## config.mk

```make
export PLATFORM = asap7
export DESIGN_NAME = arb_rr_8
export DESIGN_NICKNAME = d
export VERILOG_FILES = /design/src/rtl/arb_rr_8.sv
export SDC_FILE = /design/constraint.sdc
export NUM_CORES = 1
export LEC_CHECK = 0
export BUFFER_PORTS_ARGS = -buffer_cell BUFx2_ASAP7_75t_R
export CAP_MARGIN = 20
export CORE_MARGIN = 1
export CORE_UTILIZATION = 45
export CORNER = BC
export CTS_CLUSTER_DIAMETER = 8
export CTS_CLUSTER_SIZE = 40
export DETAILED_ROUTE_END_ITERATION = 10
export PLACE_DENSITY = 0.68
export REMOVE_ABC_BUFFERS = 1
export SLEW_MARGIN = 15
export SYNTH_ARGS = -nofsm -noshare
export SYNTH_HDL_FRONTEND = slang
export SYNTH_SLANG_ARGS = --single-unit
```

## constraint.sdc

```tcl
# times in ps, capacitances in fF
create_clock -name clk -period 400 [get_ports clk]
set_input_delay 60 -clock clk [delete_from_list [all_inputs] [get_ports clk]]
set_output_delay 60 -clock clk [all_outputs]
set_load 1 [all_outputs]
```

## src/rtl/arb_rr_8.sv

```systemverilog
// arb_rr_8: 8-way round-robin arbiter with bounded grant locking.
// A holder keeps the grant while its request stays high, but gives it up after
// MAX_HOLD consecutive cycles when some other requester is waiting.
module arb_rr_8 #(
    parameter int unsigned MAX_HOLD = 4,
    parameter int unsigned CNT_W    = 4
) (
    input  logic       clk,
    input  logic       rst,
    input  logic       en,
    input  logic [7:0] req,
    output logic [7:0] gnt,
    output logic [2:0] gnt_idx,
    output logic       gnt_vld
);

    typedef enum logic {
        IDLE  = 1'b0,
        GRANT = 1'b1
    } state_t;

    state_t           state_q, state_d;
    logic [7:0]       gnt_q, gnt_d;
    logic [2:0]       idx_q, idx_d;
    logic             vld_q, vld_d;
    logic [2:0]       ptr_q, ptr_d;
    logic [CNT_W-1:0] cnt_q, cnt_d;

    logic [7:0]       cand;
    logic [2:0]       start;
    logic [2:0]       pos;
    logic             win_found;
    logic [2:0]       win_idx;
    logic             hold_expired;

    // Candidate set and search start: all requests from ptr when idle, everyone
    // but the holder from holder+1 when granted; then the first set bit in rotation.
    always_comb begin
        cand      = req;
        start     = ptr_q;
        pos       = '0;
        win_found = 1'b0;
        win_idx   = '0;
        if (state_q == GRANT) begin
            cand  = req & ~(8'b1 << idx_q);
            start = idx_q + 3'd1;
        end
        for (int unsigned i = 0; i < 8; i++) begin
            pos = start + 3'(i);
            if (!win_found && cand[pos]) begin
                win_found = 1'b1;
                win_idx   = pos;
            end
        end
    end

    assign hold_expired = (cnt_q == CNT_W'(MAX_HOLD)) && (cand != 8'h00);

    // Next-state logic: grant, release/expiry handover, en-drop, hold counting.
    always_comb begin
        state_d = state_q;
        idx_d   = idx_q;
        vld_d   = vld_q;
        ptr_d   = ptr_q;
        cnt_d   = cnt_q;
        unique case (state_q)
            IDLE: begin
                vld_d = 1'b0;
                if (en && win_found) begin
                    idx_d   = win_idx;
                    vld_d   = 1'b1;
                    cnt_d   = CNT_W'(1);
                    state_d = GRANT;
                end
            end
            GRANT: begin
                if (!en) begin
                    vld_d   = 1'b0;
                    ptr_d   = idx_q + 3'd1;
                    state_d = IDLE;
                end else if (!req[idx_q] || hold_expired) begin
                    // Handover happens on the same edge, so there is no idle bubble.
                    ptr_d = idx_q + 3'd1;
                    if (win_found) begin
                        idx_d = win_idx;
                        vld_d = 1'b1;
                        cnt_d = CNT_W'(1);
                    end else begin
                        vld_d   = 1'b0;
                        state_d = IDLE;
                    end
                end else if (cnt_q != CNT_W'(MAX_HOLD)) begin
                    cnt_d = cnt_q + CNT_W'(1);
                end
            end
            default: begin
                state_d = IDLE;
                vld_d   = 1'b0;
            end
        endcase
        gnt_d = vld_d ? (8'b1 << idx_d) : 8'h00;
    end

    // State and output registers with synchronous reset.
    always_ff @(posedge clk) begin
        if (rst) begin
            state_q <= IDLE;
            gnt_q   <= '0;
            idx_q   <= '0;
            vld_q   <= 1'b0;
            ptr_q   <= '0;
            cnt_q   <= '0;
        end else begin
            state_q <= state_d;
            gnt_q   <= gnt_d;
            idx_q   <= idx_d;
            vld_q   <= vld_d;
            ptr_q   <= ptr_d;
            cnt_q   <= cnt_d;
        end
    end

    assign gnt     = gnt_q;
    assign gnt_idx = idx_q;
    assign gnt_vld = vld_q;

endmodule
```

# == Yosys cells after proc, flatten, opt, wreduce, memory -nomap -nowiden ==
# Cells that the tools add are included.
# word_totals
ff_bits,20
output_inout_bits,12
# op_classes
n_addsub,9
n_lt_le_gt_ge,9
n_eq_ne,7
shifts,2
mux,57
n_bitwise,4
n_reduce_logical,22
# ops
cell,n
$mux W3,15
$lt A3 B4 Y1 const B,9
$bmux W1 S3,9
$mux W1,23
$mux W4,5
$shl A1 B3 Y8 const A,2
$add A3 B3 Y3 const B,4
$logic_and A1 B1 Y1,9
$and A8 B8 Y8,1
$logic_not A1 Y1,8
$mux W8,1
$not A8 Y8,1
$pmux W4 S2,1
$reduce_bool A8 Y1,1
$add A3 B1 Y3 const B,2
$add A3 B2 Y3 const B,2
$pmux W3 S2,1
$add A4 B1 Y4 const B,1
$eq A4 B3 Y1 const B,1
$ne A2 B2 Y1 const B,2
$ne A4 B3 Y1 const B,1
$pmux W1 S2,2
$reduce_and A4 Y1,1
$ne A3 B1 Y1 const B,1
other kinds (6),7

# == Logic depth before layout (Yosys ltp) ==
# Gate-level depths: netlist of run 1.
# depth
depth_word,34
depth_mapped,13
ltp_nobuf,10

# == Least setup slack after synthesis of run 1 ==
# No wires, ideal clock.
# synth_path
path_kind,flip-flop to flip-flop
start,reg idx_q[0] (netlist: gnt_idx[0])
end,reg gnt_q[3] (netlist: gnt[3])
arrival_ps,319.1
required_time_ps,384.8
slack_ps,65.7
path_stages_with_launch,14
path_buffers,3
synth_period_minus_slack_ps,334.3
path_cell_list,DFFHQNx1 > BUFx6f > XOR2x1 > OA21x2 > BUFx6f > BUFx12f > AND2x4 > OA211x2 > AO211x2 > OR4x1 > OR5x1 > OA211x2 > AOI21x1 > OA211x2
# synth_between
elab_chain_len,34
word_cells_on_any_way,79
# synth_lines
item,line,text
"start, declared",24,"logic [2:0] idx_q, idx_d;"
"start signal, assigned",116,idx_q <= idx_d;
branches (longest 34 deep; another with $add A3 B1 Y3),n/a,
"end signal, assigned",115,gnt_q <= gnt_d;
"end, declared",23,"logic [7:0] gnt_q, gnt_d;"
# Several ways; the timed one is not identified. The select of a mux whose other input is x is not followed.
# A chain may end at the register's enable or synchronous reset.

# == Final worst setup path of run 1 ==
# Same ends and word-level chain as after synthesis.

==> results.json, run 1 <==
{
  "outcome": "finished, final reports clean",
  "m3_length_um": 356,
  "power_leakage_nw": 23.82,
  "gp_congestion": 0.5752,
  "fin_area_um2": 37.57,
  "worstPathRequired_ps": 427,
  "post-cts-setup-buffers": 0,
  "first_pass_iters": 3,
  "die_h_um": 10.83,
  "crit_type": "flip-flop to flip-flop",
  "cts_tree": "done",
  "antenna_cells": 0,
  "drc": 0,
  "final_antenna_net_count": 0,
  "whs_path_depth": 2,
  "cap_violations": 0,
  "nets": 324,
  "finalSetupViolations": 0,
  "placementRows": 32,
  "nFillCells": 435,
  "grt_pass1_wl_mm": 1.137,
  "ir_worst_vdd_mv": 2.129,
  "power_frac_clock_pct": 10.5,
  "num_vias": 2823,
  "ys_seq_area_share_pct": 16.61,
  "p_int_uw": 209.2,
  "track_usage_pct": 7.084,
  "rsz0062_at_grt": "false",
  "fmax_mhz": 2729,
  "worst_slack_ps": 33.55,
  "cp-start-kind": "flip-flop",
  "postPlaceCellArea_um2": 37.24,
  "cts_buffer_depth": 2,
  "reg2regPathDepth": 12,
  "numCtsBuffers": 3,
  "m2_length_um": 288,
  "grt_pass1_vias": 2486,
  "dpl.hpwl_um": 571.2,
  "h-tree-depth": 1,
  "final-max-slew-violation-count": 0,
  "fp.dieW_um": 10.83,
  "synthFlopType": "DFFHQNx1",
  "total_power_uw": 374.5,
  "drtIter0Drc": 83,
  "grt_max_degree": 20,
  "grt_overflow": 0,
  "wl_m4_um": 53,
  "start_util_pct": 46.17,
  "avgViaCountPerCell": 7.508,
  "ctsRootBufferMaster": "BUFx2",
  "power.density_mw_per_mm2": 9967,
  "seq_power_share_pct": 24.0,
  "slew_headroom_pct": 81.88,
  "synth_seq_cells": 20,
  "final_util_pct": 49.41,
  "fin_crit_sh_pct": 91.61,
  "die_area_um2": 117.3,
  "dp_slack_ps": 36.14,
  "crit_fanout": 17,
  "comb_power_share_pct": 65.5,
  "core_um2": 76.05,
  "cp-end-kind": "flip-flop",
  "yosysUniqueCellTypes": 47,
  "wl_per_cell_um": 1.878,
  "switching_share_pct": 44.12,
  "min_period_ps": 366.5,
  "path_clk_slew_ps": 25,
  "post_cts_resized": 0,
  "drive_above_1_share_pct": 42.63,
  "holdBufCountCts": 0,
  "tns_ps": 0,
  "clk_latency_ps": 34,
  "finClkSkew_ps": 2.531,
  "synth_area_per_cell_um2": 0.1186,
  "area_delta_synth_final_pct": 7.017,
  "hold_ws_ps": 36.00,
  "portBuffers": 22,
  "fin_cells": 376,
  "ioPinCount": 23,
  "hold_path.class": "primary input to flip-flop",
  "dpl.cell_count": 372,
  "drt-total-wl_um": 706,
  "syn_inst": 296,
  "worst_pin_slew_ps": 57.99,
  "syn_area_um2": 35.11,
  "hold_violations": 0,
  "p_switching_uw": 165.2,
  "ys_async_sr_fraction_pct": 0,
  "cts_sinks": 20,
  "yosys_warnings": 1,
  "arrival_ps": 393
}
==> flip-flops by register name, summed over array words and instances, names as in the netlist <==
name and cells:
ptr_q 3, gnt_vld 1, cnt_q 4, gnt 8
state_q 1, gnt_idx 3
==> power by group through the flow <==
stage	registers [mW]	logic, mW	clock network (mW)
CTS	0.0898	0.244	0.0401
detailed placement	0.0929	0.244	0
floorplan	0.100	0.202	0
finish	0.0899	0.245	0.0394
global route	0.0903	0.254	0.0418
global placement	0.0929	0.243	0
==> final timing paths <==
kind	startpoint	endpoint	slack, ps
worst min-delay path	rst	cnt_q[1]$_SDFFE_PP0P_	36
worst max-delay path	gnt_idx[0]$_SDFF_PP0_	gnt[3]$_SDFF_PP0_	34
worst min register to register	cnt_q[1]$_SDFFE_PP0P_	cnt_q[1]$_SDFFE_PP0P_	50
worst max register to register	gnt_idx[0]$_SDFF_PP0_	gnt[3]$_SDFF_PP0_	34
==> critical path: stages (launching register included) <==
cell      delay [ps]
DFFHQNx1          46
BUFx3             29
OR2x4             30
NAND2x1           23
BUFx3             28
AO211x2           24
NAND2x2           12
AND2x2            21
OR4x1             30
OR5x1             38
OA211x2           31
AOI21x1           16
OA211x2           24
==> layer usage <==
metal  vias up  track usage, %  share of wire [%]
M7           -               0                  0
M6           0               0                  0
M5           0          0.7986                1.1
M4          11           1.605                7.5
M3         146           14.92                 50
M2        1545           16.68                 41
M1        1121               -                  -
==> cell type report <==
type | instances | area (µm²) | share of cell area, %
repair buffers | 29 | 2.216 | 5.898
clock buffers | 4 | 0.3353 | 0.8925
multi-input cells | 236 | 26.27 | 69.93
well taps | 64 | 1.866 | 4.967
inverters | 23 | 1.050 | 2.794
flip-flops and latches | 20 | 5.832 | 15.52
==> layout by cell type, fill, tap and decap left out, types with 12 or more instances in the layout <==
cell type,count
AND2x2,21
OA211x2,16
BUFx2,25
AOI21x1,12
OR2x2,15
AO21x1,15
DFFHQNx1,20
OR3x1,13
AND3x1,15
OA21x2,16
INVx1,20
NAND2x1,23
==> synthesized netlist by cell type, drive strengths merged, types with 3 or more instances <==
master / n / area share, %
OA211: 16 / 5.3
OR4: 10 / 2.9
NOR3: 3 / 1.4
AO221: 4 / 1.7
AOI21: 12 / 4.0
OA31: 6 / 3.7
AND2: 23 / 6.1
AO32: 5 / 1.7
AOI22: 4 / 1.7
NOR2: 9 / 2.2
AO211: 3 / 2.0
DFFHQN: 20 / 17
AND3: 15 / 3.7
AO21: 16 / 4.0
OR2: 17 / 4.4
OAI21: 6 / 2.0
INV: 23 / 3.0
OR3: 16 / 4.3
OA21: 16 / 4.7
AND4: 10 / 2.9
NAND2: 24 / 6.1
AOI211: 4 / 2.0
XNOR2: 4 / 1.8
BUF: 17 / 5.6
==> kinds of logic (layout without fill, tap and decap cells) <==
family / count (synthesis) / count (layout) / share of synthesized area, %
AND/OR/NAND/NOR: 130 / 130 / 35.26
AO/OA/AOI/OAI: 101 / 101 / 37.25
buffers and inverters: 40 / 56 / 8.555
flip-flops: 20 / 20 / 16.61
XOR/XNOR: 5 / 5 / 2.326
Power figures use the tool's default switching activity.
==> run 2: changes to the inputs <==
- CORE_ASPECT_RATIO: not set -> 0.9
- RECOVER_POWER: not set -> 50
==> run 2 against run 1 <==
Against the previous run: clock power barely moved; flip-flop and latch count stayed put; register-to-register slack lost 10 ps; first-iteration DRC count up 11%; routed wire length shrank 0.57%; global-route usage rose by 0.13 points; combinational power about the same; design area decreased by 0.35%; sequential power is 2% higher; critical path depth down 2; total power about the same; critical endpoint unchanged.
==> results.json, run 2 (synthesized netlist as in run 1, its figures left out) <==
{
  "start_util_pct": 46.94,
  "die_h_um": 10.38,
  "power.density_mw_per_mm2": 10010,
  "final_util_pct": 50.06,
  "die_area_um2": 117.4,
  "wl_m4_um": 70,
  "crit_type": "flip-flop to flip-flop",
  "post_cts_resized": 0,
  "clk_latency_ps": 35,
  "crit_family": "compound AO/OA/AOI/OAI gates",
  "area_delta_synth_final_pct": 6.643,
  "wl_per_cell_um": 1.892,
  "m3_usage_pct": 14.58,
  "numCtsBuffers": 3,
  "grt_overflow": 0,
  "antenna_cells": 0,
  "grt_pass1_wl_mm": 1.132,
  "finClkSkew_ps": 3.142,
  "h-tree-depth": 1,
  "first_pass_iters": 4,
  "rsz0062_at_grt": "false",
  "track_usage_pct": 7.211,
  "m2_length_um": 275,
  "final-max-slew-violation-count": 0,
  "hold_path.class": "primary input to flip-flop",
  "hold_ws_ps": 36.20,
  "ir_worst_vdd_mv": 2.290,
  "path_clk_slew_ps": 26,
  "cp-start-kind": "flip-flop",
  "gp_congestion": 0.6271,
  "cts_sinks": 20,
  "power_leakage_nw": 23.81,
  "final_common_cell": "BUFx2",
  "portBuffers": 22,
  "hold_violations": 0,
  "holdBufCountCts": 0,
  "cts_tree": "done",
  "final_antenna_net_count": 0,
  "cap_violations": 0,
  "slowest_stage": "DFFHQNx1",
  "worstPathRequired_ps": 427,
  "min_period_ps": 376.6,
  "fp.dieW_um": 11.31,
  "fin_area_um2": 37.44,
  "num_vias": 2769,
  "postPlaceCellArea_um2": 37.15,
  "cp_cell_sequence": "INVx1 > OR4x1 > AO32x1 > OA21x2 > AO32x1 > OR4x1 > OR5x1 > OA211x2 > AOI21x1 > OA211x2",
  "finalSetupViolations": 0,
  "grt_max_degree": 20,
  "drive_above_1_share_pct": 41.80,
  "busiest_layer": "M2",
  "outcome": "finished, final reports clean",
  "grt_use_m2_pct": 17.86,
  "tns_ps": 0,
  "worst_pin_slew_ps": 68.23,
  "grt_pass1_vias": 2457,
  "grtUsagem4_pct": 1.298,
  "largest_reg_flops": 8,
  "ctsRootBufferMaster": "BUFx2",
  "arrival_ps": 403,
  "avgViaCountPerCell": 7.464,
  "fmax_mhz": 2655,
  "nets": 323,
  "cts_buffer_depth": 2,
  "slew_headroom_pct": 78.68,
  "slowest_delay_ps": 62,
  "post-cts-setup-buffers": 0,
  "core_um2": 74.80,
  "layout_common_cells": "BUFx2 (26), NAND2x1 (23), INVx1 (22), AND2x2 (21), DFFHQNx1 (20)",
  "ioPinCount": 23,
  "dpl.hpwl_um": 571.4,
  "drt-total-wl_um": 702,
  "fin_crit_sh_pct": 94.15,
  "cp-end-kind": "flip-flop",
  "crit_fanout": 10,
  "drtIter0Drc": 92,
  "drc": 0,
  "placementRows": 30,
  "m3_length_um": 347,
  "path_buf_inv": 1
}
run 2: cell types whose count changed in the layout (fill, tap and decap cells not counted), sizes merged:
cell  delta
BUF      -1
run 2: final timing paths:
kind / depth (start not counted) / endpoint / slack [ps] / from
max: 10 / gnt[3]$_SDFF_PP0_ / 23 / gnt_idx[2]$_SDFF_PP0_
min reg2reg: 2 / cnt_q[1]$_SDFFE_PP0P_ / 50 / cnt_q[1]$_SDFFE_PP0P_
max reg2reg: 10 / gnt[3]$_SDFF_PP0_ / 23 / gnt_idx[2]$_SDFF_PP0_
min: 2 / cnt_q[1]$_SDFFE_PP0P_ / 36 / rst
run 2: area by class of cell:
class	instances	area [µm²]
Multi-Input combinational cell	236	26.27
Clock buffer	4	0.3353
Tap cell	60	1.750
Inverter	23	1.021
Timing Repair Buffer	28	2.231
Sequential cell	20	5.832
Fill cell	407	37.35
run 2: power by group:
group | switching (mW) | total (mW) | internal (mW)
clock | 0.0232 | 0.0394 | 0.0162
sequential | 0.00661 | 0.0913 | 0.0847
combinational | 0.136 | 0.244 | 0.108
total | 0.165 | 0.375 | 0.209
run 2: stage by stage:
stage | power, mW | instances | setup slack [ps]
2_1_floorplan | 0.3022 | 279 | -9.679
3_3_place_gp | 0.3364 | 367 | 36.19
3_5_place_dp | 0.3371 | 367 | 33.48
4_1_cts | 0.3742 | 371 | 34.85
5_1_grt | 0.3862 | 371 | 13.74
6_report | 0.3747 | 371 | 23.40
run 2: routing by layer:
metal  share of wire (%)  vias to the layer above
M7                     0                        -
M5                   1.1                        0
M6                     0                        0
M3                    49                      168
M2                    39                     1474
M1                     -                     1119
M4                    10                        8
